This run uses the ASAP7 PDK with modified .lib files. The gates' delay, capacitance and power values were changed, so the results differ from those of the original ASAP7. The other PDK files (.lef, .gds, wire RC) are unchanged.

File: src/rtl/stbus_pkg.sv
// stbus_pkg: shared frame constants, test-pattern helper and receiver state type.
// Contents:
//   CHANNELS, BITS_PER_CH, FRAME_BITS  frame geometry (32 x 8 = 256 bits)
//   PAT_CH, PAT_NCH                    test pattern: first PAT_NCH channels carry PAT_CH, rest 0
//   state_t                            HUNT / ALIGN / RECEIVE
//   pat_byte()                         expected test-pattern byte for a channel index
`timescale 1ns/1ps
package stbus_pkg;
    localparam int         CHANNELS    = 32;
    localparam int         BITS_PER_CH = 8;
    localparam int         FRAME_BITS  = CHANNELS * BITS_PER_CH;
    localparam logic [7:0] PAT_CH      = 8'hAA;
    localparam int         PAT_NCH     = 4;

    typedef enum logic [1:0] {HUNT, ALIGN, RECEIVE} state_t;

    function automatic logic [7:0] pat_byte(input logic [4:0] ch);
        return (ch < 5'(PAT_NCH)) ? PAT_CH : 8'h00;
    endfunction
endpackage

File: src/rtl/stbus_sync.sv
// stbus_sync: two-flop synchronizer with rising-edge detect on the synchronized level.
// Ports:
//   clk   in   destination clock
//   rst   in   synchronous active-high reset, clears all flops
//   d     in   asynchronous input
//   q     out  synchronized level (two flops of delay)
//   rise  out  one-cycle pulse when q goes 0 -> 1
`timescale 1ns/1ps
module stbus_sync (
    input  logic clk,
    input  logic rst,
    input  logic d,
    output logic q,
    output logic rise
);
    logic meta, q_d;

    always_ff @(posedge clk) begin
        if (rst) begin
            meta <= 1'b0;
            q    <= 1'b0;
            q_d  <= 1'b0;
        end else begin
            meta <= d;
            q    <= meta;
            q_d  <= q;
        end
    end

    assign rise = q & ~q_d;
endmodule

File: src/rtl/stbus_rx.sv
// stbus_rx: serial frame receiver; deserializes MSB-first channels framed by an active-low f0 pulse.
// Ports:
//   clk50         in   system clock, all logic on its rising edge
//   reset_in_rg   in   synchronous active-high reset
//   c4            in   async bit clock, one bit per rising edge
//   f0            in   async frame pulse, active low
//   data_from_dt  in   async serial data
//   ch_valid      out  pulse: ch_num/ch_data hold a completed channel
//   ch_num        out  index of completed channel
//   ch_data       out  completed channel byte, first bit received in bit 7
//   frame_done    out  pulse with the last channel of a full frame
//   pattern_ok    out  frame matched the test pattern, updated with frame_done
//   frame_err     out  pulse on a framing violation
//   in_sync       out  high while receiving
`timescale 1ns/1ps
module stbus_rx import stbus_pkg::*; #(
    parameter int CHANNELS    = stbus_pkg::CHANNELS,
    parameter int BITS_PER_CH = stbus_pkg::BITS_PER_CH
) (
    input  logic       clk50,
    input  logic       reset_in_rg,
    input  logic       c4,
    input  logic       f0,
    input  logic       data_from_dt,
    output logic       ch_valid,
    output logic [4:0] ch_num,
    output logic [7:0] ch_data,
    output logic       frame_done,
    output logic       pattern_ok,
    output logic       frame_err,
    output logic       in_sync
);
    localparam int FBITS = CHANNELS * BITS_PER_CH;

    state_t     state, nxt;
    logic       c4_ev, f0_s, d_s, f0_prev;
    logic       c4_unused, f0_rise_unused, d_rise_unused;
    logic [8:0] bit_cnt, cnt_inc;
    logic [7:0] shreg, byte_nxt;
    logic [4:0] idx;
    logic       f0_start, at_end, cap, err, byte_done, last_byte, run_ok, run_nxt;

    // Identical synchronizers keep c4, f0 and data aligned to the same clk50 cycle.
    stbus_sync u_c4 (.clk(clk50), .rst(reset_in_rg), .d(c4),           .q(c4_unused), .rise(c4_ev));
    stbus_sync u_f0 (.clk(clk50), .rst(reset_in_rg), .d(f0),           .q(f0_s),      .rise(f0_rise_unused));
    stbus_sync u_d  (.clk(clk50), .rst(reset_in_rg), .d(data_from_dt), .q(d_s),       .rise(d_rise_unused));

    // f0 is only meaningful at c4 events; a start is its high-to-low transition between events.
    assign f0_start  = c4_ev & ~f0_s & f0_prev;
    assign at_end    = bit_cnt == 9'(FBITS);
    assign cnt_inc   = bit_cnt + 9'd1;
    assign byte_nxt  = {shreg[6:0], d_s};
    assign byte_done = cap && (cnt_inc % 9'(BITS_PER_CH)) == 9'd0;
    assign last_byte = cnt_inc == 9'(FBITS);
    assign idx       = 5'(cnt_inc / 9'(BITS_PER_CH) - 9'd1);
    // Channel 0 restarts the running match so an aborted frame cannot poison the next one.
    assign run_nxt   = (idx == 5'd0 || run_ok) && byte_nxt == pat_byte(idx);

    // f0 start is tested before overrun so a coincident start resyncs instead of dropping to HUNT.
    always_comb begin
        nxt = state;
        cap = 1'b0;
        err = 1'b0;
        case (state)
            HUNT:    if (f0_start) nxt = ALIGN;
            ALIGN:   if (c4_ev && f0_s) begin
                         nxt = RECEIVE;
                         cap = 1'b1;
                     end
            RECEIVE: if (f0_start) begin
                         nxt = ALIGN;
                         err = !at_end;
                     end else if (c4_ev && f0_s) begin
                         if (at_end) begin
                             nxt = HUNT;
                             err = 1'b1;
                         end else begin
                             cap = 1'b1;
                         end
                     end
            default: nxt = HUNT;
        endcase
    end

    always_ff @(posedge clk50) begin
        if (reset_in_rg) begin
            state      <= HUNT;
            bit_cnt    <= '0;
            shreg      <= '0;
            f0_prev    <= 1'b0;
            run_ok     <= 1'b0;
            ch_valid   <= 1'b0;
            ch_num     <= '0;
            ch_data    <= '0;
            frame_done <= 1'b0;
            pattern_ok <= 1'b0;
            frame_err  <= 1'b0;
            in_sync    <= 1'b0;
        end else begin
            state      <= nxt;
            bit_cnt    <= (nxt != RECEIVE) ? 9'd0 : cap ? cnt_inc : bit_cnt;
            f0_prev    <= c4_ev ? f0_s : f0_prev;
            shreg      <= cap ? byte_nxt : shreg;
            ch_valid   <= byte_done;
            frame_done <= byte_done && last_byte;
            frame_err  <= err;
            in_sync    <= nxt == RECEIVE;
            if (byte_done) begin
                ch_num  <= idx;
                ch_data <= byte_nxt;
                run_ok  <= run_nxt;
            end
            if (byte_done && last_byte) pattern_ok <= run_nxt;
        end
    end
endmodule

File: config.mk
export PLATFORM = asap7
export DESIGN_NAME = stbus_rx
export DESIGN_NICKNAME = d
export VERILOG_FILES = /design/src/rtl/stbus_pkg.sv /design/src/rtl/stbus_sync.sv /design/src/rtl/stbus_rx.sv
export SDC_FILE = /design/constraint.sdc
export NUM_CORES = 1
export LEC_CHECK = 0
export ABC_AREA = 1
export BC_NLDM_LIB_FILES = /design/modified/asap7sc7p5t_AO_RVT_FF_nldm_211120.lib /design/modified/asap7sc7p5t_INVBUF_RVT_FF_nldm_220122.lib /design/modified/asap7sc7p5t_OA_RVT_FF_nldm_211120.lib /design/modified/asap7sc7p5t_SIMPLE_RVT_FF_nldm_211120.lib /design/modified/asap7sc7p5t_SEQ_RVT_FF_nldm_220123.lib
export BUFFER_PORTS_ARGS = -buffer_cell BUFx2_ASAP7_75t_R
export CAP_MARGIN = 20
export CORE_MARGIN = 2.5
export CORE_UTILIZATION = 50
export CORNER = BC
export DETAILED_ROUTE_END_ITERATION = 10
export PLACE_DENSITY = 0.76
export REMOVE_ABC_BUFFERS = 1
export SKIP_LAST_GASP = 1
export SYNTH_ARGS = -nofsm -noshare
export SYNTH_HDL_FRONTEND = slang
export SYNTH_SLANG_ARGS = --single-unit
File: constraint.sdc
# times in ps, capacitances in fF
create_clock -name clk50 -period 160 [get_ports clk50]
set_input_delay 24 -clock clk50 [delete_from_list [all_inputs] [get_ports clk50]]
set_output_delay 24 -clock clk50 [all_outputs]
set_load 5 [all_outputs]
File: asap7_excerpts/config.mk
# Some lines of asap7/config.mk
# A value set with ?= is a default, which the design's own settings replace.
export DONT_USE_CELLS          = *x1p*_ASAP7* *xp*_ASAP7*
export DONT_USE_CELLS          += SDF* ICG*
export PLACE_DENSITY ?= 0.60
export MIN_ROUTING_LAYER       ?= M2
export MIN_CLK_ROUTING_LAYER   ?= M4
export MAX_ROUTING_LAYER       ?= M7
File: asap7_excerpts/tech.lef
# Some lines of asap7/lef/asap7_tech_1x_201209.lef
LAYER M1
  TYPE ROUTING ;
  DIRECTION VERTICAL ;
  PITCH 0.036 ;
  WIDTH 0.018 ;
END M1
LAYER M2
  TYPE ROUTING ;
  DIRECTION HORIZONTAL ;
  WIDTH 0.018 ;
  PITCH 0.045 0.036 ;
END M2
LAYER M3
  TYPE ROUTING ;
  DIRECTION VERTICAL ;
  PITCH 0.036 ;
  WIDTH 0.018 ;
END M3
LAYER M4
  TYPE ROUTING ;
  DIRECTION HORIZONTAL ;
  PITCH 0.048 ;
  WIDTH 0.024 ;
END M4
LAYER M5
  TYPE ROUTING ;
  DIRECTION VERTICAL ;
  PITCH 0.048 ;
  WIDTH 0.024 ;
END M5
LAYER M6
  TYPE ROUTING ;
  DIRECTION HORIZONTAL ;
  PITCH 0.064 ;
  WIDTH 0.032 ;
END M6
LAYER M7
  TYPE ROUTING ;
  DIRECTION VERTICAL ;
  PITCH 0.064 ;
  WIDTH 0.032 ;
  TYPE ROUTING ;
  DIRECTION VERTICAL ;
END M7
# Some lines of asap7/lef/asap7sc7p5t_28_R_1x_220121a.lef
SITE asap7sc7p5t
  CLASS CORE ;
  SIZE 0.054 BY 0.270 ;
END asap7sc7p5t
File: asap7_excerpts/setRC.tcl
# Some lines of asap7/setRC.tcl
# kohm/um and fF/um, for estimates until the routed wires are extracted.
set_layer_rc -layer M2 -resistance 4.62311E-02 -capacitance 1.84542E-01
set_layer_rc -layer M3 -resistance 3.63251E-02 -capacitance 1.53955E-01
set_layer_rc -layer M4 -resistance 2.03083E-02 -capacitance 1.89434E-01
set_layer_rc -layer M5 -resistance 1.93005E-02 -capacitance 1.71593E-01
set_layer_rc -layer M6 -resistance 1.18619E-02 -capacitance 1.76146E-01
set_layer_rc -layer M7 -resistance 1.25311E-02 -capacitance 1.47030E-01
set_wire_rc -signal -resistance 3.23151E-02 -capacitance 1.73323E-01
set_wire_rc -clock -resistance 5.13971E-02 -capacitance 1.44549E-01
File: asap7_excerpts/modified/cells.lib
/* modified .lib: these are not the original PDK's values */
/* Excerpt of the modified library that the flow read. It holds, for a selection of cell families,
   the type with the most instances after synthesis. Some cells of the worst setup path after
   synthesis are included. Delay tables are given for some arcs of that path, cut to the rows and
   columns near its slews and loads. Further tables are examples, with their first few index points
   only. All files have the units and conditions of the first. Other cells, attributes and tables
   are omitted. */
/* /design/modified/asap7sc7p5t_AO_RVT_FF_nldm_211120.lib (modified) */
library (asap7sc7p5t_AO_RVT_FF_nldm_211120) {
  delay_model : table_lookup;
  capacitive_load_unit (1,ff);
  leakage_power_unit : "1pW";
  time_unit : "1ps";
  voltage_unit : "1V";
  nom_voltage : 0.77;
  lu_table_template (delay_template_7x7_x1) {
    variable_1 : input_net_transition;
    variable_2 : total_output_net_capacitance;
  }
  cell (AO21x1_ASAP7_75t_R) {
    area : 0.08748;
    leakage_power () {
      value : 97.598;
    }
    pin (Y) {
      direction : output;
      function : "(A1 * A2) + (B)";
      timing () {
        related_pin : "A1";
        timing_sense : positive_unate;
        timing_type : combinational;
        cell_rise (delay_template_7x7_x1) {
          index_1 ("5, 10");
          index_2 ("0.72, 1.44");
          values ( \
            "7.26024, 8.5996", \
            "7.7772, 9.11875" \
          );
        }
      }
    }
    pin (A1) {
      direction : input;
      capacitance : 0.905212;
    }
    pin (A2) {
      direction : input;
      capacitance : 0.925893;
    }
    pin (B) {
      direction : input;
      capacitance : 0.926316;
    }
  }
}
/* /design/modified/asap7sc7p5t_INVBUF_RVT_FF_nldm_220122.lib (modified) */
library (asap7sc7p5t_INVBUF_RVT_FF_nldm_211120) {
  lu_table_template (delay_template_7x7_x1) {
    variable_1 : input_net_transition;
    variable_2 : total_output_net_capacitance;
  }
  cell (BUFx4f_ASAP7_75t_R) {
    area : 0.11664;
    pin (Y) {
      direction : output;
      function : "A";
      timing () {
        related_pin : "A";
        timing_sense : positive_unate;
        timing_type : combinational;
        cell_rise (delay_template_7x7_x1) {
          index_1 ("10, 20, 40");
          index_2 ("5.76, 11.52");
          values ( \
            "10.5112, 13.1856", \
            "12.2298, 14.8924", \
            "14.5697, 17.2914" \
          );
        }
      }
    }
    pin (A) {
      direction : input;
      capacitance : 1.58043;
    }
  }
  cell (BUFx6f_ASAP7_75t_R) {
    area : 0.1458;
    leakage_power () {
      value : 378.349;
    }
    pin (Y) {
      direction : output;
      function : "A";
    }
    pin (A) {
      direction : input;
      capacitance : 1.93308;
    }
  }
  cell (INVx1_ASAP7_75t_R) {
    area : 0.04374;
    leakage_power () {
      value : 65.8847;
    }
    pin (Y) {
      direction : output;
      function : "!A";
    }
    pin (A) {
      direction : input;
      capacitance : 0.772599;
    }
  }
  cell (INVx2_ASAP7_75t_R) {
    area : 0.05832;
    pin (Y) {
      direction : output;
      function : "!A";
      timing () {
        related_pin : "A";
        timing_sense : negative_unate;
        timing_type : combinational;
        cell_fall (delay_template_7x7_x1) {
          index_1 ("20, 40");
          index_2 ("1.44, 2.88, 5.76");
          values ( \
            "6.1845, 8.66417, 12.4529", \
            "7.76135, 11.1125, 16.1712" \
          );
        }
      }
    }
    pin (A) {
      direction : input;
      capacitance : 1.49211;
    }
  }
}
/* /design/modified/asap7sc7p5t_OA_RVT_FF_nldm_211120.lib (modified) */
library (asap7sc7p5t_OA_RVT_FF_nldm_211120) {
  lu_table_template (delay_template_7x7_x1) {
    variable_1 : input_net_transition;
    variable_2 : total_output_net_capacitance;
  }
  power_lut_template (power_template_7x7_x1) {
    variable_1 : input_transition_time;
    variable_2 : total_output_net_capacitance;
  }
  cell (OA21x2_ASAP7_75t_R) {
    area : 0.10206;
    leakage_power () {
      value : 138.52;
    }
    pin (Y) {
      direction : output;
      function : "(A1 * B) + (A2 * B)";
      timing () {
        related_pin : "A1";
        timing_sense : positive_unate;
        timing_type : combinational;
        cell_rise (delay_template_7x7_x1) {
          index_1 ("5, 10, 20, 40");
          index_2 ("1.44, 2.88, 5.76");
          values ( \
            "9.15246, 10.6333, 13.1699", \
            "10.0077, 11.4889, 14.0235", \
            "11.6473, 13.1133, 15.6427", \
            "14.0505, 15.5532, 18.1128" \
          );
        }
      }
      internal_power () {
        related_pin : "B";
        when : "(!A1 * A2)";
        rise_power (power_template_7x7_x1) {
          index_1 ("5, 10, 20");
          index_2 ("1.44, 2.88");
          values ( \
            "0.172458, 0.180439", \
            "0.167772, 0.175223", \
            "0.163994, 0.169326" \
          );
        }
      }
    }
    pin (A1) {
      direction : input;
      capacitance : 0.847149;
    }
    pin (A2) {
      direction : input;
      capacitance : 0.888431;
    }
    pin (B) {
      direction : input;
      capacitance : 0.87176;
    }
  }
}
/* /design/modified/asap7sc7p5t_SIMPLE_RVT_FF_nldm_211120.lib (modified) */
library (asap7sc7p5t_SIMPLE_RVT_FF_nldm_250407) {
  lu_table_template (delay_template_7x7) {
    variable_1 : input_net_transition;
    variable_2 : total_output_net_capacitance;
  }
  power_lut_template (power_template_7x7) {
    variable_1 : input_transition_time;
    variable_2 : total_output_net_capacitance;
  }
  cell (AND2x2_ASAP7_75t_R) {
    area : 0.08748;
    cell_leakage_power : 221.163;
    leakage_power () {
      value : 221.163;
    }
    pin (Y) {
      direction : output;
      function : "(A * B)";
      timing () {
        related_pin : "A";
        timing_sense : positive_unate;
        timing_type : combinational;
        cell_rise (delay_template_7x7) {
          index_1 ("5, 10");
          index_2 ("1.44, 2.88, 5.76");
          values ( \
            "11.4346, 13.3926, 16.7701", \
            "12.1979, 14.154, 17.527" \
          );
        }
      }
    }
    pin (A) {
      direction : input;
      capacitance : 0.661667;
    }
    pin (B) {
      direction : input;
      capacitance : 0.675103;
    }
  }
  cell (NAND2x1_ASAP7_75t_R) {
    area : 0.08748;
    cell_leakage_power : 108.074;
    leakage_power () {
      value : 108.074;
    }
    pin (Y) {
      direction : output;
      function : "(!A) + (!B)";
    }
    pin (A) {
      direction : input;
      capacitance : 1.11135;
    }
    pin (B) {
      direction : input;
      capacitance : 1.11297;
    }
  }
  cell (NAND2x2_ASAP7_75t_R) {
    area : 0.1458;
    pin (Y) {
      direction : output;
      function : "(!A) + (!B)";
      timing () {
        related_pin : "B";
        timing_sense : negative_unate;
        timing_type : combinational;
        cell_fall (delay_template_7x7) {
          index_1 ("5, 10, 20");
          index_2 ("5.76, 11.52, 23.04");
          values ( \
            "6.12385, 9.82441, 17.1822", \
            "7.07093, 10.7805, 18.1498", \
            "8.80998, 12.7123, 20.0994" \
          );
        }
      }
    }
    pin (A) {
      direction : input;
      capacitance : 2.16206;
    }
    pin (B) {
      direction : input;
      capacitance : 2.28841;
    }
  }
  cell (NOR2x1_ASAP7_75t_R) {
    area : 0.08748;
    cell_leakage_power : 96.7918;
    leakage_power () {
      value : 96.7918;
    }
    pin (Y) {
      direction : output;
      function : "(!A * !B)";
      timing () {
        related_pin : "A";
        timing_sense : negative_unate;
        timing_type : combinational;
        cell_rise (delay_template_7x7) {
          index_1 ("5, 10");
          index_2 ("0.72, 1.44, 2.88");
          values ( \
            "4.46188, 5.70414, 8.13384", \
            "5.26333, 6.54524, 8.9871" \
          );
        }
      }
      internal_power () {
        related_pin : "B";
        rise_power (power_template_7x7) {
          index_1 ("5, 10, 20");
          index_2 ("0.72, 1.44, 2.88");
          values ( \
            "0.507016, 0.518733, 0.528157", \
            "0.493989, 0.503706, 0.516511", \
            "0.491687, 0.496617, 0.504784" \
          );
        }
      }
    }
    pin (A) {
      direction : input;
      capacitance : 1.62327;
    }
    pin (B) {
      direction : input;
      capacitance : 1.64524;
    }
  }
  cell (OR4x1_ASAP7_75t_R) {
    area : 0.10206;
    cell_leakage_power : 86.0455;
    leakage_power () {
      value : 86.0455;
    }
    pin (Y) {
      direction : output;
      function : "(A) + (B) + (C) + (D)";
      timing () {
        related_pin : "C";
        timing_sense : positive_unate;
        timing_type : combinational;
        cell_fall (delay_template_7x7) {
          index_1 ("10, 20");
          index_2 ("2.88, 5.76, 11.52");
          values ( \
            "17.4113, 21.5308, 28.8739", \
            "18.3284, 22.4494, 29.7923" \
          );
        }
      }
    }
    pin (A) {
      direction : input;
      capacitance : 0.873717;
    }
    pin (B) {
      direction : input;
      capacitance : 0.816148;
    }
    pin (C) {
      direction : input;
      capacitance : 0.814404;
    }
    pin (D) {
      direction : input;
      capacitance : 0.838489;
    }
  }
  cell (XOR2x2_ASAP7_75t_R) {
    area : 0.16038;
    cell_leakage_power : 212.922;
    leakage_power () {
      value : 212.922;
    }
    pin (Y) {
      direction : output;
      function : "(A * !B) + (!A * B)";
      timing () {
        related_pin : "A";
        timing_sense : non_unate;
        timing_type : combinational;
        cell_rise (delay_template_7x7) {
          index_1 ("5, 10");
          index_2 ("1.44, 2.88, 5.76");
          values ( \
            "12.2049, 13.5708, 15.896", \
            "12.9801, 14.3483, 16.673" \
          );
        }
      }
    }
    pin (A) {
      direction : input;
      capacitance : 1.20495;
    }
    pin (B) {
      direction : input;
      capacitance : 1.30891;
    }
  }
}
/* /design/modified/asap7sc7p5t_SEQ_RVT_FF_nldm_220123.lib (modified) */
library (asap7sc7p5t_SEQ_RVT_FF_nldm_220123) {
  lu_table_template (delay_template_7x7) {
    variable_1 : input_net_transition;
    variable_2 : total_output_net_capacitance;
  }
  power_lut_template (passive_power_template_7x1) {
    variable_1 : input_transition_time;
  }
  cell (DFFHQNx1_ASAP7_75t_R) {
    area : 0.2916;
    leakage_power () {
      value : 257.694;
    }
    pin (QN) {
      direction : output;
      function : "IQN";
      timing () {
        related_pin : "CLK";
        timing_sense : non_unate;
        timing_type : rising_edge;
        cell_rise (delay_template_7x7) {
          index_1 ("5, 10");
          index_2 ("5.76, 11.52");
          values ( \
            "38.7371, 50.7058", \
            "39.907, 51.8855" \
          );
        }
      }
    }
    pin (CLK) {
      direction : input;
      capacitance : 0.756914;
      internal_power () {
        when : "(!D * !QN)";
        fall_power (passive_power_template_7x1) {
          index_1 ("5, 10, 20");
          values ( \
            "0.773734, 0.767489, 0.76193" \
          );
        }
      }
    }
    pin (D) {
      direction : input;
      capacitance : 0.900957;
    }
    ff (IQN,IQNN) {
      clocked_on : "CLK";
      next_state : "!D";
    }
  }
}
# results with the modified .lib
==> Word-level counts from Yosys, hierarchy flattened <==
Cells that the tools add are included.
{ "totals": {"reg_bits": 45, "latch_bits": 0, "ramBits": 0, "romBits": 0, "input_bits": 5, "output_inout_bits": 18, "word_cells": 61, "memories": 0} }
{ "classes": {"addsub": 2, "mul": 0, "n_div": 0, "order_cmp": 1, "n_eq_ne": 7, "shift": 0, "muxes": 15, "n_bitwise": 6, "reduce_logical": 11} }
{ "ops": {"columns": ["cell", "n"], "rows": [
  ["== test 9 bit (second input constant)", 2],
  ["two-way mux 2 bit", 5],
  ["adder 9 x 1 -> 9 bit (second input constant)", 1],
  ["zero test 9 bit", 1],
  ["== test 8 bit", 1],
  ["two-way mux 8 bit", 1],
  ["two-way mux 1 bit", 7],
  ["one-hot mux 2 bit (3 select lines)", 1],
  ["zero test 5 bit", 1],
  ["less-than comparator 5 x 3 -> 1 bit (second input constant)", 1],
  ["subtractor 5 x 1 -> 5 bit (second input constant)", 1],
  ["== test 2 bit (second input constant)", 2],
  ["logical AND 1 bit", 4],
  ["OR reduction 2 bit", 2],
  ["bitwise AND 1 bit", 3],
  ["inverter 1 bit", 3],
  ["== test 2 x 1 -> 1 bit (second input constant)", 1],
  ["zero test 2 bit", 1],
  ["!= test 2 bit (second input constant)", 1],
  ["one-hot mux 1 bit (2 select lines)", 1],
  ["zero test 1 bit", 1],
  ["logical OR 1 bit", 1]
]} }

==> Depth between registers and ports, before layout <==
{ "logic_depth": {"ltp_word": 8, "depth_mapped": 10, "ltp_nobuf": 10} }

==> Hierarchy <==
From an unflattened synthesis, not the netlist that was laid out.
{ "unflattened": {"hier_cells": 267, "area_unflattened_um2": 32.863} }
{ "modules_own_cells": {"columns": ["mod", "instances", "cells_each", "area_each_um2", "seq_area_each_um2"], "rows": [
  ["stbus_rx", 1, 237, 28.796, 10.789],
  ["stbus_sync", 3, 10, 1.356, 0.875]
]} }

==> Worst setup path before layout <==
OpenSTA, ideal clock, no wires.
{ "synth_path": {"kind": "register -> register", "start": "reg bit_cnt[4]", "end": "reg ch_data[1]", "setup_time_ps": 11.1, "arrival_time_ps": 129.4, "required_ps": 148.9, "setup_slack_ps": 19.4, "path_stages_with_launch": 9, "path_buffers": 1, "period_less_slack_ps": 140.6, "cell_sequence": "DFFHQNx1 INVx2 OR4x1 OAI21x1 NAND2x2 NAND2x2 BUFx4f OA21x2 OA21x2"} }
{ "synth_between": {"elab_chain_cells": 6} }
{ "synth_rtl": {"columns": ["item", "line_no", "source"], "rows": [
  ["from (decl)", "stbus_rx.sv:38", "logic [8:0] bit_cnt, cnt_inc;"],
  ["from (signal assigned)", "stbus_rx.sv:101", "bit_cnt <= (nxt != RECEIVE) ? 9'd0 : cap ? cnt_inc : bit_cnt;"],
  ["== test 9 bit", "stbus_rx.sv:50", "assign at_end = bit_cnt == 9'(FBITS);"],
  ["two-way mux 1 bit", "stbus_rx.sv:74", "if (at_end) begin"],
  ["two-way mux 1 bit", "stbus_rx.sv:73", "end else if (c4_ev && f0_s) begin"],
  ["two-way mux 1 bit", "stbus_rx.sv:70", "RECEIVE: if (f0_start) begin"],
  ["one-hot mux 1 bit (2 select lines)", "stbus_rx.sv:64", "case (state)"],
  ["logical AND 1 bit", "stbus_rx.sv:53", "assign byte_done = cap && (cnt_inc % 9'(BITS_PER_CH)) == 9'd0;"],
  ["to (signal assigned)", "stbus_rx.sv:110", "ch_data <= byte_nxt;"],
  ["to (decl)", "stbus_rx.sv:27", "output logic [7:0] ch_data,"]
]} }
Every way passes these cells.
A chain may end at the register's enable or synchronous reset.

==> Worst setup path after layout <==
{ "layout_path": {"start": "reg bit_cnt[0]", "end": "reg run_ok"} }
{ "layout_between": {"elab_chain_cells": 6, "elab_cells_between_ends": 15, "classes_between": "add/sub (2); order compare (1); eq/ne (2); mux (5); reduce/logical (5)"} }
{ "layout_rtl": {"columns": ["item", "line_no", "source"], "rows": [
  ["adder 9 x 1 -> 9 bit or == test 9 bit (tied branches)", "stbus_rx.sv:51, stbus_rx.sv:50", null],
  ["subtractor 5 x 1 -> 5 bit or two-way mux 1 bit (tied branches)", "stbus_rx.sv:55, stbus_rx.sv:74", null],
  ["less-than comparator 5 x 3 -> 1 bit or two-way mux 1 bit (tied branches)", "stbus_pkg.sv:18, stbus_rx.sv:73", null],
  ["two-way mux 8 bit or two-way mux 1 bit (tied branches)", "stbus_pkg.sv:18, stbus_rx.sv:70", null],
  ["== test 8 bit or one-hot mux 1 bit (2 select lines) (tied branches)", "stbus_rx.sv:57, stbus_rx.sv:64", null],
  ["logical AND 1 bit (on tied branches)", "stbus_rx.sv:57, stbus_rx.sv:53", null],
  ["to (signal assigned)", "stbus_rx.sv:111", "run_ok <= run_nxt;"],
  ["to (decl)", "stbus_rx.sv:41", "logic f0_start, at_end, cap, err, byte_done, last_byte, run_ok, run_nxt;"]
]} }
Several ways; a longest one is shown, not always the timed one.

==> Use of the excerpt's cells after synthesis <==
{ "synth_cell_usage": {"columns": ["cell", "n", "total_area_um2"], "rows": [
  ["DFFHQNx1", 44, 12.830],
  ["INVx1", 39, 1.706],
  ["OA21x2", 36, 3.674],
  ["NOR2x1", 23, 2.012],
  ["NAND2x1", 17, 1.487],
  ["AO21x1", 11, 0.962],
  ["AND2x2", 10, 0.875],
  ["XOR2x2", 8, 1.283],
  ["OR4x1", 6, 0.612],
  ["BUFx6f", 4, 0.583],
  ["NAND2x2", 3, 0.437],
  ["INVx2", 3, 0.175],
  ["BUFx4f", 1, 0.117],
  ["types not in the excerpt (14)", 40, 4.432],
  ["all cells", 245, 31.187]
]} }

==> Cell delays on the worst setup path before layout <==
OpenSTA, ideal clock, no wires.
{ "synth_launch": {"kind": "register -> register", "launch_clock_arrival_ps": 0.0} }
{ "synth_arcs": {"columns": ["cell", "pins", "edges", "input_transition_ps", "output_load_fF", "arc_delay_ps", "t_out_ps"], "rows": [
  ["DFFHQNx1", "CLK to QN", "rise to rise", 0.0, 6.21, 38.5, 38.5],
  ["INVx2", "A to Y", "rise to fall", 33.4, 3.44, 11.2, 49.7],
  ["OR4x1", "C to Y", "fall to fall", 13.8, 3.12, 18.1, 67.8],
  ["OAI21x1", "A2 to Y", "fall to rise", 11.4, 3.19, 9.0, 76.8],
  ["NAND2x2", "B to Y", "rise to fall", 14.2, 6.36, 8.2, 85.0],
  ["NAND2x2", "B to Y", "fall to rise", 11.7, 8.78, 11.8, 96.8],
  ["BUFx4f", "A to Y", "rise to rise", 20.1, 9.90, 14.2, 110.9],
  ["OA21x2", "A1 to Y", "rise to rise", 11.8, 0.87, 9.7, 120.7],
  ["OA21x2", "B to Y", "rise to rise", 4.3, 0.90, 8.8, 129.4]
]} }
{ "synth_path_end": {"arrival_time_ps": 129.4, "required_ps": 148.9, "setup_slack_ps": 19.4} }

# results with the modified .lib
==> impl_summary.md <==
Synth
Each instance of the synthesized netlist takes up on average 0.127 sq um. In the synthesized netlist, the number of instances is 245. In this run, distinct cell masters in the synthesized netlist total 27. The count of state elements after synthesis is 44.

For this run, the number of Yosys warnings is 1. The netlist area before placement is 31.2 sq um. The share of the Yosys chip area taken by registers is 0.411.

Min path
The worst hold-check path type is in2reg. The cell depth of the worst hold path is 2.

Setup path
Of all nets on the critical path, the largest fanout is 5. On the critical path, the stage with the largest delay is an instance of DFFHQNx1_ASAP7_75t_R. The signal on the critical path passes through NOR2x2 -> NAND2x1 -> XOR2x2 -> NAND2x1 -> XOR2x2 -> OR2x2 -> OAI21x1 -> NAND3x1 -> AOI21x1. The required time at the endpoint of the critical path is 183 ps. The critical path startpoint category is a flip-flop. The number of cell instances on the worst register-to-register path is 9.

The worst setup path is captured at a flip-flop. The class of the most critical setup path is reg2reg. The critical path data arrival time is 171 ps.

The longest individual stage delay on the worst path is 46 ps.

Place
The count of buffers from port buffering is 22. The congestion estimate from routability-driven global placement came to 0.527. Detailed placement finished with a half-perimeter wire length of 396 um.

Timing
Static timing analysis puts the maximum clock frequency at 6790 MHz. The final-report hold violation count came to 0. The routed design could run at a clock period as short as 147 ps. The number of pins with negative max-slew slack in the final report is 0. Setup repair after global routing left no endpoint under its margin. Measured against its own limit, the worst slew margin works out to 0.870.

The slew at the pin with the worst max-slew slack is 41.7 ps. The count of endpoints failing setup in the final report is 0. Final hold analysis gives a worst-case slack of 6.73 ps.

Of the available clock period, the critical path in the final layout requires 0.921. The setup clock skew after layout is 3.63 ps.

Finish
Compared with the post-synthesis result, the final layout area differs by 13.9%. After the last flow step, the layout net total stands at 284. The number of diodes is 0. Of the cells placed in the final design, the portion with a size suffix greater than 1 is 0.412. After filler insertion, the fill cell instance count of the layout stands at 309.

Clocking
The later pin in the worst-skew pair is clocked with a latency of 30 ps. The number of buffers created by CTS is 5. The cell at the root of the clock tree is BUFx2_ASAP7_75t_R.

After clock tree synthesis, the clock-pin slew on the worst setup and hold paths is 26 ps. TritonCTS built the clock tree. The clock passes through at most 2 buffers. The number of sinks handled by clock tree synthesis is 44. The level count of the clock H-tree is 2.

Routing
Before antenna repair, the detailed router went through 3 iterations. The detail-routed via count per cell is 5.91. The detailed router finished its first iteration with 68 violations. In the routed design, unresolved DRC markers number 0. Detailed routing inserted a total of 1,979 vias. Summed over all layers, the routed wires come to 509 um.

The number of nets still failing antenna checks after routing is 0. Dividing the detail-routed wire length by the instance count gives 1.52 um.

GRT
The via count of the first global-routing pass came to 1,857. Entering global routing, the biggest net connects 26 pins. The total congestion overflow after global routing is 0. The first global-routing pass estimated 860 um of wire. Across every metal layer, demand over resource in global routing totals 0.0391.

Power
The power after layout is 0.000761 W. The part of the power in the clock network is 0.390. The maximum vdd ir drop is 9.99 mV. In this run the static leakage power is 37.7 nW.

The switching power share of the total is 0.264. In this run the power spent charging and discharging nets is 0.000201 W. The fraction of power consumed by combinational cells is 0.031. The fraction of power consumed by sequential logic is 0.579. The power density over the cells is 21,400 mW/mm^2.

The internal power of the cells is 0.000560 W.

Floorplanning
The floorplan step defined a die boundary enclosing 166 sq um. The horizontal extent of the die is 12.9 um. The number of rows created at floorplan is 28.

For this configuration, the core starts out at a cell density of 0.527. The placeable core region is 59.2 sq um. The die is 12.9 um tall.

The I/O pin count is 23.

Job
Across the run, the number of max-cap violations was 0.

Run status
The flow ran to the end, and the final reports show no timing, DRC or antenna violations.
-- logic make-up (layout without fill, tap and decap cells) --
family / Yosys count / after routing / synth area share
AOI/OAI and AO/OA: 60 / 60 / 0.199
xor gates and xnor gates: 10 / 10 / 0.0514
buffers and inverters: 52 / 86 / 0.0949
DFF: 44 / 44 / 0.411
and+or+nand+nor: 79 / 79 / 0.243
-- layer usage --
layer,global-route usage,up-vias,routed length (um)
M1,-,843,-
M2,0.0857,1062,217
M3,0.0770,60,241
M4,0.0189,14,41
M5,0.00830,0,8
M6,0,0,0
M7,0,-,0
-- path summary, 6_finish.rpt --
| check | start | to | slack (ps) |
|---|---|---|---|
| min | reset_in_rg | u_f0.q | 7 |
| max | bit_cnt[0] | run_ok | 13 |
| min reg2reg | u_f0.meta | u_f0.q | 26 |
| max reg2reg | bit_cnt[0] | run_ok | 13 |
-- power by group through the flow --
stage | logic (W) | registers, W | clock network, W
after floorplan | 0.0000153 | 0.000459 | 0
after global placement | 0.0000223 | 0.000458 | 0
after detailed placement | 0.0000224 | 0.000458 | 0
after CTS | 0.0000240 | 0.000441 | 0.000300
after global routing | 0.0000251 | 0.000441 | 0.000310
final | 0.0000239 | 0.000441 | 0.000297
-- area by class of cell --
cell class	count	area, sq um	share of cell area
inverter	44	2.04	0.0574
timing repair buffer	35	2.76	0.0776
multi-input combinational	149	15.4	0.433
clock inverter	1	0.0729	0.00205
clock buffer	6	0.802	0.0226
tap	56	1.63	0.0460
sequential	44	12.8	0.361
-- Yosys cell counts (all sizes together) --
cell,count,share of area
AOI211,1,0.0056
OR3,2,0.0056
NAND3,4,0.021
OR2,5,0.014
AO21,11,0.031
OR5,2,0.0075
AND2,10,0.028
OA21,36,0.12
DFFHQN,44,0.41
OAI21,4,0.015
XNOR2,2,0.010
AND3,6,0.017
BUF,8,0.029
AOI21,5,0.019
OA211,3,0.011
NAND2,20,0.062
OR4,6,0.020
INV,44,0.065
XOR2,8,0.041
NOR2,24,0.069
-- sequential cells by signal (all words and copies together) (netlist names), 5 cells and up --
name     cells
ch_data      8
ch_num       5
bit_cnt      9
shreg        7
-- cells in the final DEF, fill, tap and decap left out, types with 6 or more instances in the layout --
master                 n
OA21x2_ASAP7_75t_R    36
AND2x2_ASAP7_75t_R    10
AO21x1_ASAP7_75t_R    11
BUFx3_ASAP7_75t_R      9
AND3x1_ASAP7_75t_R     6
DFFHQNx1_ASAP7_75t_R  44
XOR2x2_ASAP7_75t_R     8
BUFx2_ASAP7_75t_R     30
NOR2x1_ASAP7_75t_R    23
NAND2x1_ASAP7_75t_R   17
INVx1_ASAP7_75t_R     39
OR4x1_ASAP7_75t_R      6
-- worst max-delay path: cells and delay by family (launching register included) --
kind	cells	cell delay, ps
flip-flops	1	46
AO/OA/AOI/OAI	2	11
XOR/XNOR	2	27
AND/OR/NAND/NOR	5	53
-- stage by stage --
| step | setup TNS (ps) | utilization | cell area, sq um | std cells | setup WS, ps |
|---|---|---|---|---|---|
| after global placement | 0 | 0.582 | 34.4 | 325 | 13.8 |
| after global routing | 0 | 0.600 | 35.5 | 335 | 9.40 |
| after floorplan | -77.9 | - | 30.3 | 237 | -14.9 |
| final | 0 | 0.600 | 35.5 | 335 | 12.6 |
| after CTS | 0 | 0.600 | 35.5 | 335 | 13.4 |
| after detailed placement | 0 | 0.582 | 34.4 | 325 | 13.0 |
-- what timing repair did --
action,in CTS,in global routing
endpoints found under the hold margin,3,0
setup buffers,0,0
hold buffers,3,0
resized for setup,0,0
Power figures use the tool's default switching activity.
